`config.mk`:
```
export PLATFORM = asap7
export DESIGN_NAME = seq_multiplier
export DESIGN_NICKNAME = d
export VERILOG_FILES = /design/src/rtl/seq_multiplier.sv
export SDC_FILE = /design/constraint.sdc
export NUM_CORES = 1
export LEC_CHECK = 0
export BUFFER_PORTS_ARGS = -buffer_cell BUFx2_ASAP7_75t_R
export CAP_MARGIN = 20
export CORE_ASPECT_RATIO = 0.8
export CORE_MARGIN = 1.5
export CORE_UTILIZATION = 50
export CORNER = BC
export CTS_CLUSTER_SIZE = 28
export DETAILED_ROUTE_END_ITERATION = 8
export PLACE_DENSITY = 0.72
export SETUP_SLACK_MARGIN = 50.0
export SLEW_MARGIN = 20
export SYNTH_ARGS = -nofsm -noshare
export SYNTH_HDL_FRONTEND = slang
export SYNTH_SLANG_ARGS = --single-unit
```
`constraint.sdc`:
```
# times in ps, capacitances in fF
create_clock -name clk -period 620 [get_ports clk]
set_clock_uncertainty 20 [all_clocks]
set_input_delay 155 -clock clk [delete_from_list [all_inputs] [get_ports clk]]
set_output_delay 155 -clock clk [all_outputs]
set_load 3 [all_outputs]
```
`src/rtl/seq_multiplier.sv`:
```
// -----------------------------------------------------------------------------
// seq_multiplier -- unsigned radix-2 shift-add multiplier, one multiplier bit
// per clock, with a start/busy/done handshake.
//
// Also contains fast_adder, the block-carry-lookahead adder used as the
// accumulate stage.
//
// seq_multiplier ports
//   clk    in   1              clock, all state changes on posedge
//   reset  in   1              asynchronous active-low reset
//   start  in   1              sample A/B and begin; honoured only when busy=0
//   A      in   word_width     multiplicand (unsigned)
//   B      in   word_width     multiplier (unsigned)
//   busy   out  1              high while the shift-add loop is running
//   done   out  1              one-cycle pulse, PROD valid
//   PROD   out  2*word_width   product, held until the next result
//
// fast_adder ports
//   A, B   in   word_width     addends
//   C_IN   in   1              carry in
//   R      out  word_width     sum
//   C_OUT  out  1              carry out
// -----------------------------------------------------------------------------

module fast_adder #(
    parameter int word_width   = 16,
    parameter int cascade_size = 4
) (
    input  logic [word_width-1:0] A,
    input  logic [word_width-1:0] B,
    input  logic                  C_IN,
    output logic [word_width-1:0] R,
    output logic                  C_OUT
);
    localparam int NGRP = word_width / cascade_size;

    logic [word_width-1:0] w_g;
    logic [word_width-1:0] w_p;

    assign w_g = A & B;
    assign w_p = A ^ B;

    // Carries ripple inside a group; each group's carry-out is formed from
    // the group generate/propagate terms so the inter-group chain is one
    // AND-OR per group.
    always_comb begin
        logic        v_gc;
        logic        v_gg;
        logic        v_gp;
        logic        v_c;
        int unsigned v_idx;
        R     = '0;
        v_gc  = C_IN;
        v_gg  = 1'b0;
        v_gp  = 1'b1;
        v_c   = 1'b0;
        v_idx = 0;
        for (int unsigned grp = 0; grp < NGRP; grp++) begin
            v_gg = 1'b0;
            v_gp = 1'b1;
            v_c  = v_gc;
            for (int unsigned k = 0; k < cascade_size; k++) begin
                v_idx    = grp * cascade_size + k;
                R[v_idx] = w_p[v_idx] ^ v_c;
                v_c      = w_g[v_idx] | (w_p[v_idx] & v_c);
                v_gg     = w_g[v_idx] | (w_p[v_idx] & v_gg);
                v_gp     = v_gp & w_p[v_idx];
            end
            v_gc = v_gg | (v_gp & v_gc);
        end
        C_OUT = v_gc;
    end
endmodule

module seq_multiplier #(
    parameter int word_width   = 16,
    parameter int cascade_size = 4
) (
    input  logic                    clk,
    input  logic                    reset,
    input  logic                    start,
    input  logic [word_width-1:0]   A,
    input  logic [word_width-1:0]   B,
    output logic                    busy,
    output logic                    done,
    output logic [2*word_width-1:0] PROD
);
    localparam int               CNT_W    = $clog2(word_width) + 1;
    localparam logic [CNT_W-1:0] LAST_CNT = CNT_W'(word_width - 1);

    typedef enum logic [1:0] {
        S_IDLE,
        S_RUN,
        S_DONE
    } state_t;

    state_t                  r_state;
    logic [word_width-1:0]   r_m;
    logic [word_width-1:0]   r_hi;
    logic [word_width-1:0]   r_lo;
    logic [CNT_W-1:0]        r_cnt;
    logic                    r_busy;
    logic                    r_done;
    logic [2*word_width-1:0] r_prod;

    logic [word_width-1:0]   w_sum;
    logic                    w_cout;
    logic [word_width:0]     w_acc;

    fast_adder #(
        .word_width   (word_width),
        .cascade_size (cascade_size)
    ) u_fast_adder (
        .A     (r_hi),
        .B     (r_m),
        .C_IN  (1'b0),
        .R     (w_sum),
        .C_OUT (w_cout)
    );

    // {carry, sum} of this step; the carry becomes the new hi MSB after the
    // shift, so the partial product never overflows.
    assign w_acc = r_lo[0] ? {w_cout, w_sum} : {1'b0, r_hi};

    always_ff @(posedge clk or negedge reset) begin
        if (!reset) begin
            r_state <= S_IDLE;
            r_m     <= '0;
            r_hi    <= '0;
            r_lo    <= '0;
            r_cnt   <= '0;
            r_busy  <= 1'b0;
            r_done  <= 1'b0;
            r_prod  <= '0;
        end else begin
            r_done <= 1'b0;
            case (r_state)
                S_IDLE: begin
                    if (start) begin
                        r_m     <= A;
                        r_lo    <= B;
                        r_hi    <= '0;
                        r_cnt   <= '0;
                        r_busy  <= 1'b1;
                        r_state <= S_RUN;
                    end
                end
                S_RUN: begin
                    r_hi  <= w_acc[word_width:1];
                    r_lo  <= {w_acc[0], r_lo[word_width-1:1]};
                    r_cnt <= r_cnt + 1'b1;
                    if (r_cnt == LAST_CNT) begin
                        r_busy  <= 1'b0;
                        r_state <= S_DONE;
                    end
                end
                S_DONE: begin
                    // Registered outputs: the pulse and product appear on
                    // the edge that leaves DONE, which is also the edge a
                    // new start is accepted on.
                    r_done <= 1'b1;
                    r_prod <= {r_hi, r_lo};
                    if (start) begin
                        r_m     <= A;
                        r_lo    <= B;
                        r_hi    <= '0;
                        r_cnt   <= '0;
                        r_busy  <= 1'b1;
                        r_state <= S_RUN;
                    end else begin
                        r_state <= S_IDLE;
                    end
                end
                default: r_state <= S_IDLE;
            endcase
        end
    end

    assign busy = r_busy;
    assign done = r_done;
    assign PROD = r_prod;
endmodule

```
; ---- Yosys cells after proc, flatten, opt, wreduce, memory -nomap -nowiden
; Cells that the tools add are included.
[totals]
out_inout_bits = 34
ff_bits = 89
input_bits = 35
word_cells = 111
[op_classes]
bitwise_logic = 74
addsub = 1
n_eq_ne = 6
muxes = 15
n_reduce_logical = 7
[op_table]
columns = op, n
row1 = $pmux 16 s2, 2
row2 = $and 1x1->1, 33
row3 = $mux 16, 2
row4 = $or 1x1->1, 24
row5 = $mux 17, 1
row6 = $and 16x16->16, 1
row7 = $xor 16x16->16, 1
row8 = $xor 1x1->1, 15
row9 = $pmux 5 s2, 1
row10 = $pmux 2 s3, 1
row11 = $reduce_and 2->1, 3
row12 = $add 5x1->5 const B, 1
row13 = $eq 5x4->1 const B, 1
row14 = $mux 5, 1
row15 = $mux 1, 4
row16 = $mux 2, 2
row17 = $ne 2x2->1 const B, 2
row18 = $reduce_and 3->1, 1
row19 = $eq 2x1->1 const B, 1
row20 = $eq 2x2->1 const B, 1
row21 = $logic_not 2->1, 1
row22 = $ne 2x1->1 const B, 1
row23 = $pmux 1 s2, 1
row24 = $reduce_bool 2->1, 1
row25 = $reduce_or 2->1, 1

; ---- Depth between registers and ports, before layout
; Gate-level depths: netlist of run 1.
[depth]
depth_word = 20
mapped_depth = 15
depth_no_buf = 15

; ---- By module
; From an unflattened synthesis of run 1, not the netlist that was laid out.
[hier_totals]
hier_cells = 493
hier_area_um2 = 69.999
[by_module_without_submodules]
columns = mod, n_inst, cells_each, area_each_um2
row1 = seq_multiplier, 1, 411, 60.201
row2 = fast_adder, 1, 82, 9.798

; ---- Worst setup path after synthesis of run 1
; OpenSTA, ideal clock, no wires.
[synth_path]
path_type = register -> register
startpoint = reg r_hi[0]
endpoint = reg r_hi[13]
n_path_buf = 0
period_less_slack_ps = 383.6
path_slack_ps = 236.4
arrival_time_ps = 348.6
stages_incl_launch_ff = 16
cell_sequence = DFFASRHQNx1 -> OR2x2 -> FAx1 -> INVx1 -> FAx1 -> INVx1 -> FAx1 -> MAJx2 -> AO31x2 -> AO221x2 -> FAx1 -> FAx1 -> FAx1 -> NOR2x1 -> AO21x1 -> AO32x1
[synth_between]
elab_chain_cells = 18
[synth_rtl]
columns = element, line_no
row1 = from (decl), 99  ; logic [word_width-1:0] r_hi;
row2 = from (signal assigned), 149  ; r_hi <= w_acc[word_width:1];
row3 = $and 16x16->16, 40  ; assign w_g = A & B;
row4 = $and 1x1->1, 66  ; v_gg = w_g[v_idx] | (w_p[v_idx] & v_gg);
row5 = $or 1x1->1, 66
row6 = $and 1x1->1, 66
row7 = $or 1x1->1, 66
row8 = $and 1x1->1, -
row9 = $or 1x1->1, -
row10 = $and 1x1->1, 69  ; v_gc = v_gg | (v_gp & v_gc);
row11 = [2 not listed], -
row12 = $or 1x1->1, 69
row13 = $and 1x1->1, 65  ; v_c = w_g[v_idx] | (w_p[v_idx] & v_c);
row14 = $or 1x1->1, 65
row15 = $and 1x1->1, 65
row16 = $or 1x1->1, 65
row17 = $xor 1x1->1, 64  ; R[v_idx] = w_p[v_idx] ^ v_c;
row18 = $mux 17, 123  ; assign w_acc = r_lo[0] ? {w_cout, w_sum} : {1'b0, r_hi};
row19 = $pmux 16 s2, 137  ; case (r_state)
; Every way passes these cells.
; A chain may end at the register's enable or synchronous reset.

; ---- Worst setup path in the final report of run 1
; Same ends and word-level chain as after synthesis.

==> results of run 1 <==
==> stage by stage <==
| stage | area [um^2] | power [mW] | util, % |
|---|---|---|---|
| global route | 76.69 | 1.179 | 60.24 |
| global placement | 74.43 | 1.004 | 58.46 |
| floorplan | 69.40 | 0.9327 | - |
| CTS | 76.05 | 1.138 | 59.73 |
| finish | 76.69 | 1.136 | 60.24 |
| detailed placement | 74.43 | 1.011 | 58.46 |
==> area by class of cell <==
type                       count  area (um^2)
tap                           74        2.158
multi-input combinational    244        25.91
tie                           89        3.893
sequential                    89        33.74
fill                         698        50.62
timing repair buffer          73        5.861
clock inverter                 2       0.1458
inverter                      80        3.514
clock buffer                  13        1.473
==> registers in the layout (all words and copies together), names as in the netlist <==
| signal | flops |
|---|---|
| busy | 1 |
| r_state | 2 |
| r_m | 16 |
| r_hi | 16 |
| r_lo | 16 |
| done | 1 |
| PROD | 32 |
| r_cnt | 5 |
==> power by group <==
part,switching (mW),leakage (nW),internal (mW)
sequential,0.0900,9.92,0.339
combinational,0.289,22.9,0.289
clock,0.0708,1.25,0.0585
total,0.450,34.1,0.686
==> critical path, cell delays in order, from the launching register on <==
cell and delay [ps]:
DFFASRHQNx1 59, OR2x2 26, FAx1 15, INVx1 12
FAx1 17, INVx1 12, FAx1 28, MAJx2 24
AO31x2 19, AO221x2 28, FAx1 18, FAx1 27
FAx1 43, NOR2x1 10, AO21x1 14, AO32x1 18
==> layer usage <==
| layer | up-vias | wire length [um] | global-route usage, % |
|---|---|---|---|
| M7 | - | 0 | 0 |
| M6 | 0 | 0 | 0 |
| M5 | 0 | 45 | 2.127 |
| M4 | 60 | 140 | 3.461 |
| M3 | 306 | 591 | 13.83 |
| M2 | 2562 | 485 | 18.04 |
| M1 | 1655 | - | - |
==> placed cells by master, fill, tap and decap left out, types with 3 or more instances in the layout <==
cell type and count:
AO32x1 27, OAI22x1 4, OAI21x1 5, BUFx4 9, NOR2x1 18, BUFx2 70, OR3x1 33, AND2x2 10
DFFASRHQNx1 89, TIEHIx1 89, XOR2x2 7, FAx1 12, OA211x2 4, MAJx2 3, AO21x1 51, AOI21x1 3
INVx1 79, AND3x1 10, OA21x2 34, BUFx3 3, NAND2x1 10
==> synth_stat cells, drive strengths merged (4+ instances only) <==
| cell type | number |
|---|---|
| BUF | 31 |
| OA211 | 4 |
| AO32 | 27 |
| INV | 80 |
| XOR2 | 7 |
| OR3 | 33 |
| AND2 | 10 |
| NOR2 | 18 |
| DFFASRHQN | 89 |
| NAND2 | 10 |
| AO21 | 51 |
| AND3 | 10 |
| OAI21 | 5 |
| OA21 | 34 |
| FA | 12 |
| OAI22 | 4 |
==> worst paths after layout <==
path | slack, ps | from | cells past startpoint | to
max in group asynchronous | 387 | reset | 3 | r_lo[4]
min in group asynchronous | 91 | reset | 1 | r_lo[6]
setup / recovery | 215 | r_hi[0] | 15 | r_hi[13]
setup reg to reg | 215 | r_hi[0] | 15 | r_hi[13]
hold reg to reg | 20 | busy | 1 | busy
hold / removal | 20 | busy | 1 | busy
==> kinds of logic (layout without fill, tap and decap cells) <==
group | after synthesis | in the layout
AOI/OAI and AO/OA | 135 | 135
xor gates and xnor gates | 8 | 8
adders and majority gates | 15 | 15
buffers and inverters | 111 | 168
DFF | 89 | 89
other | 1 | 89
and+or+nand+nor | 86 | 86
==> reports/metrics.cfg, run 1 <==
[grt]
grt_usage_pct = 7.559
gr-total-overflow = 0
grt_pass1_wl_um = 2066
first_global_vias = 4156
grt_max_degree = 69

[clock_tree]
cts_tree = built
clk_latency_ps = 49
cts_resized = 0
cts_inserted_buffers = 9
cts_sinks = 89
root_buffer = BUFx4
ctsHoldBuffers = 0
h-tree-depth = 3
clk_path_buf_depth = 2
cts_setup_buffers = 0
path_clk_slew_ps = 18

[finish]
syn_to_final_growth_pct = 16.99
nets = 633
num_antenna_cells = 0
layout-drive-gt1-share_pct = 26.10
final_cells = 664

[die]
core_area_um2 = 127.3
die_width_um = 15.80
start_util_pct = 51.49
dieArea_um2 = 209.2
ioPinCount = 69
row_count = 37
chipHeight_um = 13.24

[synthesis]
synth_area_leaders = DFFASRHQNx1 51%, AO21x1 6.8%, OA21x2 5.3%
yosysTopAreaCell = DFFASRHQNx1
yosys.area_share.adder_pct = 4.337
synth_cell_types = 32
synth_xor_area_share_pct = 1.957
yosys.area.top_type_share_pct = 51.47
syn_area_per_cell_um2 = 0.1473
synth_comb_area_leader = compound AO/OA/AOI/OAI gates
yosys_warnings = 1
synthArstFlopShare_pct = 100.0
synth-simple-area-share_pct = 11.57
ys_ff_latch = 89
netlist_area_um2 = 65.55
syn_inst = 445
synth_ff_type = DFFASRHQNx1
yosysSeqAreaShare_pct = 51.47
synth_compound_area_share_pct = 21.66

[routing]
drt_drc_violations_left = 0
dr_total_vias = 4583
wire_per_inst_um = 1.902
drt_wl_total_um = 1263
ant_nets = 0
firstDrtPassIters = 4
viasPerCell = 6.902
initialDrtViolationCount = 169

[sta]
finalSetupViolations = 0
final_hold_viol_count = 0
period_minus_slack_ps = 404.7
max_freq_ghz = 2.471
maxSlewViolCount = 0
rsz0062_at_grt = false
timing.slew.headroom_pct = 38.14
finalSetupTns_ps = 0
hold-worst-slack_ps = 19.69
setup_slack_ps = 215.3
max_slew.worst_pin.slew_ps = 197.9
period_share_pct = 65.28

[place]
place_ws_ps = 218.7
gp_congestion = 0.5366
dp.cells = 647
hpwl_um = 883.2
portBuffers = 68

[outcome]
outcome = completed

[power]
p_leak_nw = 34.05
pwr_density_cell_nw_per_um2 = 14810
ir_drop_v = 0.003222

[worst_setup_path]
crit_required_ps = 636
critical_path_class = reg -> reg
crit_fanout = 5
worstSetupEndpointType = flop
start_kind = flop
cp.arrival_ps = 420

[run]
max-cap-violations = 0

[min_path]
hp-class = reg -> reg

Power figures use the tool's default switching activity.
==> run 2, diff against run 1 <==
--- a/config.mk
+++ b/config.mk
@@ -13,7 +13,7 @@
 export CORNER = BC
 export CTS_CLUSTER_SIZE = 28
 export DETAILED_ROUTE_END_ITERATION = 8
-export PLACE_DENSITY = 0.72
+export PLACE_DENSITY = 0.75
 export SETUP_SLACK_MARGIN = 50.0
 export SLEW_MARGIN = 20
 export SYNTH_ARGS = -nofsm -noshare
==> constraint.sdc (replaced) <==
# times in ps, capacitances in fF
create_clock -name clk -period 339 [get_ports clk]
set_clock_uncertainty 20 [all_clocks]
set_input_delay 84.75 -clock clk [delete_from_list [all_inputs] [get_ports clk]]
set_output_delay 84.75 -clock clk [all_outputs]
set_load 3 [all_outputs]
==> run 2 against run 1 <==
Against the previous run: flip-flop and latch count unchanged; combinational power up 97%; the flow now finishes with violations (setup timing); die area unchanged; power up 85%; via count up 2.8%; first-iteration DRC count down 19%; largest cell class unchanged.
==> reports/metrics.cfg, run 2 (synthesis gave the netlist of run 1 again) <==
[finish]
syn_to_final_growth_pct = 18.06  ; was 16.99%
fillers = 704  ; was 698
final_util_pct = 60.79  ; was 60.24%
nets = 647  ; was 633
num_antenna_cells = 0  ; unchanged
most-common-layout-cells = 89 x DFFASRHQNx1, 89 x TIEHIx1, 79 x INVx1  ; unchanged
largest_reg_flops = 32  ; unchanged
layout-drive-gt1-share_pct = 27.93  ; was 26.10%

[worst_setup_path]
worstSetupEndpointType = flop  ; unchanged
cp.arrival_ps = 390  ; was 420 ps
cpMostUsedCell = FAx1  ; unchanged
crit_fanout = 2  ; was 5
critical_path_class = reg -> reg  ; unchanged
crit_required_ps = 354  ; was 636 ps
start_kind = flop  ; unchanged
slowest_delay_ps = 44  ; was 59 ps
slowest_stage = FAx1  ; was DFFASRHQNx1
crit_family = adder cells  ; unchanged
cp_cell_sequence = OR2x2 > FAx1 > INVx1 > FAx1 > INVx1 > FAx1 > MAJx2 > AO31x2 > AO221x2 > FAx1 > FAx1 > FAx1 > NOR2x1 > AO21x1 > AO32x1  ; unchanged
cp_num_buf_inv = 2  ; unchanged

[sta]
period_minus_slack_ps = 375.9  ; was 404.7 ps
finalSetupViolations = 4  ; was 0
max_freq_ghz = 2.660  ; was 2.471 GHz
timing.slew.headroom_pct = 29.69  ; was 38.14%
maxSlewViolCount = 0  ; unchanged
period_share_pct = 110.9  ; was 65.28%
finalSetupTns_ps = -117.9  ; was 0 ps
setup_slack_ps = -36.91  ; was 215.3 ps
max_slew.worst_pin.slew_ps = 225.0  ; was 197.9 ps
rsz0062_at_grt = true  ; was false
final_hold_viol_count = 0  ; unchanged

[place]
place_ws_ps = -41.84  ; was 218.7 ps
portBuffers = 68  ; unchanged
hpwl_um = 926.6  ; was 883.2 um
gp_congestion = 0.5537  ; was 0.5366

[routing]
drt_drc_violations_left = 0  ; unchanged
initialDrtViolationCount = 137  ; was 169
dr_total_vias = 4710  ; was 4,583
ant_nets = 0  ; unchanged
wire_per_inst_um = 1.938  ; was 1.902 um
firstDrtPassIters = 4  ; unchanged
viasPerCell = 6.937  ; was 6.902
drt_wl_total_um = 1316  ; was 1263 um

[power]
total_power_mw = 2.107  ; was 1.136 mW
ir_drop_v = 0.006915  ; was 0.003222 V
p_leak_nw = 34.68  ; was 34.05 nW
pwr_density_cell_nw_per_um2 = 27220  ; was 14,810 nW/um^2

[grt]
first_global_vias = 4391  ; was 4,156
grt_usage_pct = 7.731  ; was 7.559%
grt_max_degree = 90  ; was 69
gr-total-overflow = 0  ; unchanged
grt_pass1_wl_um = 2121  ; was 2066 um

[outcome]
violations = setup timing
outcome = finished with violations  ; was completed

[clock_tree]
h-tree-depth = 3  ; unchanged
clk_latency_ps = 49  ; about the same
path_clk_slew_ps = 19  ; was 18 ps
root_buffer = BUFx4  ; unchanged
cts_resized = 0  ; unchanged
cts_inserted_buffers = 9  ; unchanged
cts_tree = built  ; unchanged
cts_sinks = 89  ; unchanged
clk_path_buf_depth = 2  ; unchanged

[die]
core_area_um2 = 127.3  ; unchanged
ioPinCount = 69  ; unchanged
dieArea_um2 = 209.2  ; unchanged
die_width_um = 15.80  ; unchanged
chipHeight_um = 13.24  ; unchanged
row_count = 37  ; unchanged
start_util_pct = 51.49  ; unchanged

[run]
max-cap-violations = 0  ; unchanged

[min_path]
hp-class = reg -> reg  ; unchanged

==> run 2: cell types whose count changed in the layout (fill, tap and decap cells not counted), moves of 2 or more <==
cell,change
BUFx3,+14
BUFx16f,-2
BUFx6f,+2
INVx3,+2
==> run 2: area by class of cell <==
| cell class | count | area [um^2] | area share [%] |
|---|---|---|---|
| Tap cell | 74 | 2.158 | 2.788 |
| Multi-Input combinational cell | 244 | 25.91 | 33.48 |
| Timing Repair Buffer | 87 | 6.736 | 8.704 |
| Sequential cell | 89 | 33.74 | 43.59 |
| Clock inverter | 5 | 0.3791 | 0.4898 |
| Inverter | 80 | 3.514 | 4.540 |
| Tie cell | 89 | 3.893 | 5.030 |
| Clock buffer | 11 | 1.064 | 1.375 |
==> run 2: worst paths after layout <==
| path | depth (start not counted) | from | slack, ps | end |
|---|---|---|---|---|
| worst max-delay path | 15 | r_hi[0] | -37 | r_hi[13] |
| min in group asynchronous | 2 | reset | 25 | r_m[14] |
| worst max register to register | 15 | r_hi[0] | -37 | r_hi[13] |
| worst min register to register | 1 | busy | 20 | busy |
| max in group asynchronous | 2 | reset | 200 | PROD[10] |
| worst min-delay path | 1 | busy | 20 | busy |
==> run 2: power by group <==
group	internal [mW]	switching [mW]	leakage [nW]
Sequential	0.619	0.134	9.92
Combinational	0.561	0.579	23.7
Clock	0.0790	0.135	1.03
Total	1.26	0.848	34.7
==> run 2: timing repair <==
item,CTS,global route
hold buffers,0,0
endpoints found under the setup margin,10,11
pin swaps,11,9
setup buffers,2,3
cloned,0,0
==> run 2: per-layer routing <==
| metal | track usage [%] | routed length [um] | vias up |
|---|---|---|---|
| M6 | 0 | 0 | 0 |
| M7 | 0 | 0 | - |
| M3 | 15.26 | 655 | 369 |
| M1 | - | - | 1683 |
| M4 | 2.780 | 143 | 67 |
| M5 | 2.494 | 52 | 2 |
| M2 | 17.49 | 464 | 2589 |
==> run 2: metrics by stage <==
step	hold slack, ps	instance area, um^2	std cells
final	19.89	77.39	679
after floorplan	18.22	69.40	533
after detailed placement	19.91	75.51	658
after global routing	21.32	77.39	679
after global placement	19.65	75.51	658
after CTS	19.99	77.13	676
==> run 3, diff against run 2 <==
--- a/config.mk
+++ b/config.mk
@@ -5,6 +5,7 @@
 export SDC_FILE = /design/constraint.sdc
 export NUM_CORES = 1
 export LEC_CHECK = 0
+export ABC_AREA = 1
 export BUFFER_PORTS_ARGS = -buffer_cell BUFx2_ASAP7_75t_R
 export CAP_MARGIN = 20
 export CORE_ASPECT_RATIO = 0.8
==> run 3 against run 2 <==
Against the previous run: combinational power grew 6%; sequential power rose by 6.0%; the run still ends with setup timing unresolved; critical path depth grew 3; critical path type unchanged; maximum frequency is 1.2% higher; sequential share of layout area down 0.81 points.
==> reports/metrics.cfg, run 3 <==
[worst_setup_path]
worstSetupEndpointType = flop  ; unchanged
crit_fanout = 2  ; unchanged
crit_family = adder cells  ; unchanged
slowest_delay_ps = 45  ; was 44 ps
r2r_slack_ps = -32  ; was -37 ps
critical_path_class = reg -> reg  ; unchanged
crit_required_ps = 355  ; was 354 ps
worstReg2RegStart = r_m[0]  ; was r_hi[0]
cp_cell_sequence = INVx1 > NAND2x1 > FAx1 > INVx1 > FAx1 > INVx1 > FAx1 > AOI21x1 > OAI21x1 > AOI21x1 > OAI21x1 > FAx1 > FAx1 > FAx1 > XOR2x2 > NAND2x1 > OA21x2 > AO22x2  ; was OR2x2 > FAx1 > INVx1 > FAx1 > INVx1 > FAx1 > MAJx2 > AO31x2 > AO221x2 > FAx1 > FAx1 > FAx1 > NOR2x1 > AO21x1 > AO32x1
reg2reg_depth = 18  ; was 15
cp.arrival_ps = 387  ; was 390 ps
cp_num_buf_inv = 3  ; was 2
rr_endpoint = r_hi[14]  ; was r_hi[13]
start_kind = flop  ; unchanged
slowest_stage = DFFASRHQNx1  ; was FAx1
cpMostUsedCell = FAx1  ; unchanged

[die]
row_count = 37  ; unchanged
die_width_um = 15.81  ; was 15.80 um
ioPinCount = 69  ; unchanged
start_util_pct = 51.37  ; was 51.49%
chipHeight_um = 13.25  ; was 13.24 um
core_area_um2 = 127.9  ; was 127.3 um^2
dieArea_um2 = 209.6  ; was 209.2 um^2

[finish]
syn_to_final_growth_pct = 20.04  ; was 18.06%
fin_area_um2 = 78.85  ; was 77.39 um^2
final_util_pct = 61.67  ; was 60.79%
fillers = 708  ; was 704
layout-drive-gt1-share_pct = 22.90  ; was 27.93%
nets = 662  ; was 647
num_antenna_cells = 0  ; unchanged
multi_input_area_um2 = 26.16  ; was 25.91 um^2
largest_reg_flops = 32  ; unchanged
ff_latch_area_um2 = 33.74  ; unchanged
most-common-layout-cells = 89 x DFFASRHQNx1, 89 x TIEHIx1, 80 x INVx1  ; was 89 x DFFASRHQNx1, 89 x TIEHIx1, 79 x INVx1

[power]
pwr_density_cell_nw_per_um2 = 28830  ; was 27,220 nW/um^2
p_leak_nw = 35.67  ; was 34.68 nW
ir_drop_v = 0.007008  ; was 0.006915 V

[sta]
period_share_pct = 109.5  ; was 110.9%
setup_slack_ps = -32.29  ; was -36.91 ps
timing.slew.headroom_pct = 55.97  ; was 29.69%
hold-worst-slack_ps = 25.87  ; was 19.89 ps
rsz0062_at_grt = true  ; unchanged
period_minus_slack_ps = 371.3  ; was 375.9 ps
final_hold_viol_count = 0  ; unchanged
max_freq_ghz = 2.693  ; was 2.660 GHz
max_slew.worst_pin.slew_ps = 140.9  ; was 225.0 ps
maxSlewViolCount = 0  ; unchanged
finalSetupViolations = 5  ; was 4

[routing]
wl_m4_um = 138  ; was 143 um
drt_drc_violations_left = 0  ; unchanged
dr_total_vias = 4389  ; was 4,710
drt_wl_total_um = 1224  ; was 1316 um
ant_nets = 0  ; unchanged
wl_m2_um = 434  ; was 464 um
firstDrtPassIters = 4  ; unchanged
viasPerCell = 6.324  ; was 6.937
initialDrtViolationCount = 118  ; was 137
wire_per_inst_um = 1.764  ; was 1.938 um
routed-wl-m3_um = 600  ; was 655 um

[place]
placed_area_um2 = 76.20  ; was 75.51 um^2
portBuffers = 68  ; unchanged
hpwl_um = 870.2  ; was 926.6 um
gp_congestion = 0.5410  ; was 0.5537

[synthesis]
synth_area_leaders = DFFASRHQNx1 51%, NOR2x1 8.9%, AO21x1 8.4%  ; was DFFASRHQNx1 51%, AO21x1 6.8%, OA21x2 5.3%
synth_ff_type = DFFASRHQNx1  ; unchanged
yosys.area.top_type_share_pct = 51.37  ; was 51.47%
synthArstFlopShare_pct = 100.0  ; unchanged
yosys_warnings = 1  ; unchanged
ys_ff_latch = 89  ; unchanged
yosysTopAreaCell = DFFASRHQNx1  ; unchanged
synth_most_common_cell = DFFASRHQNx1  ; unchanged
netlist_area_um2 = 65.68  ; was 65.55 um^2
synth_cell_types = 31  ; was 32
synth_common_cells = 89 x DFFASRHQNx1, 81 x INVx1, 67 x NOR2x1, 63 x AO21x1, 27 x NAND2x1  ; was 89 x DFFASRHQNx1, 79 x INVx1, 51 x AO21x1, 34 x OA21x2, 33 x OR3x1
syn_area_per_cell_um2 = 0.1463  ; was 0.1473 um^2
syn_inst = 449  ; was 445
yosysSeqAreaShare_pct = 51.37  ; was 51.47%

[clock_tree]
cts_inserted_buffers = 9  ; unchanged
clk_latency_ps = 49  ; about the same
path_clk_slew_ps = 21  ; was 19 ps
cts_sinks = 89  ; unchanged
cts_tree = built  ; unchanged
root_buffer = BUFx4  ; unchanged
ctsHoldBuffers = 0  ; unchanged
clk_path_buf_depth = 2  ; unchanged
h-tree-depth = 3  ; unchanged

[min_path]
hp-class = in -> reg  ; was reg -> reg
min_from = A[3]  ; was busy
min_to = r_m[3]  ; was busy
worst_hold_path.num_cells = 2  ; was 1

[grt]
grt_pass1_wl_um = 2013  ; was 2121 um
gr-total-overflow = 0  ; unchanged
first_global_vias = 4196  ; was 4,391
grt_max_degree = 53  ; was 90
grt_usage_pct = 7.335  ; was 7.731%

[outcome]
violations = setup timing  ; unchanged
outcome = finished with violations  ; unchanged

[run]
max-cap-violations = 0  ; unchanged

==> run 3: cell count changes after synthesis, moves of 7 or more <==
cell,before,now
NAND2x1,10,27
BUFx3,1,8
NOR2x1,18,67
AO32x1,27,19
AO21x1,51,63
OR3x1,33,1
AND3x1,10,3
AO221x1,0,10
BUFx2,29,13
OA21x2,34,5
==> run 3: how the worst max path moves through the flow <==
stage | start | end | slack [ps] | cells after the start
2_1_floorplan | r_m[0] | r_hi[14] | -29 | 18
5_1_grt | r_m[0] | r_hi[14] | -46 | 18
3_3_place_gp | r_m[0] | r_hi[14] | -33 | 18
4_1_cts | r_m[0] | r_hi[14] | -36 | 18
3_5_place_dp | r_hi[0] | r_hi[14] | -38 | 18
6_report | r_m[0] | r_hi[14] | -32 | 18
==> run 3: logic make-up after synthesis <==
group                    after synthesis  share of synthesized area, %
buffers and inverters                109                         8.746
AO/OA/AOI/OAI                        116                         18.53
adder cells (fa/ha/maj)               12                         3.729
AND/OR/NAND/NOR                      113                         15.32
other                                  1                       0.06659
XOR/XNOR                               9                         2.242
flip-flops                            89                         51.37
==> run 3: power breakdown <==
| part | leakage (nW) | internal [mW] | switching, mW |
|---|---|---|---|
| clock | 1.61 | 0.134 | 0.133 |
| sequential | 9.85 | 0.623 | 0.175 |
| combinational | 24.2 | 0.603 | 0.605 |
| total | 35.7 | 1.36 | 0.914 |
==> run 3: cell type report <==
cell class                      instances  share of cell area, %
Sequential cell                        89                  42.79
Timing Repair Buffer                   89                  8.839
Inverter                               87                  5.030
Multi-Input combinational cell        250                  33.17
Clock inverter                          3                 0.2959
Tap cell                               74                  2.737
Clock buffer                           13                  2.200
Tie cell                               89                  4.937
==> run 3: repair_timing <==
item	in CTS	in global routing
gates resized for setup	0	2
pin swaps	8	13
setup buffers	4	3
gates cloned	0	0
endpoints found under the hold margin	0	0
setup endpoints to repair	11	12
==> run 3: metal layers <==
metal / vias to the layer above / GRT usage (%) / share of wire (%)
M2: 2426 / 16.59 / 35
M3: 271 / 14.50 / 49
M5: 0 / 1.914 / 4.2
M1: 1643 / - / -
M4: 49 / 3.064 / 11
M6: 0 / 0 / 0
M7: - / 0 / 0
==> run 3: stage by stage <==
step           cells  total power [mW]  setup WS [ps]  setup TNS (ps)
6_report         694             2.274         -32.29          -111.5
5_1_grt          694             2.365         -45.71          -194.5
4_1_cts          691             2.260         -36.12          -94.77
3_5_place_dp     671             1.974         -37.77          -89.81
3_3_place_gp     671             1.956         -33.34          -70.57
2_1_floorplan    537             1.795         -28.93          -54.09
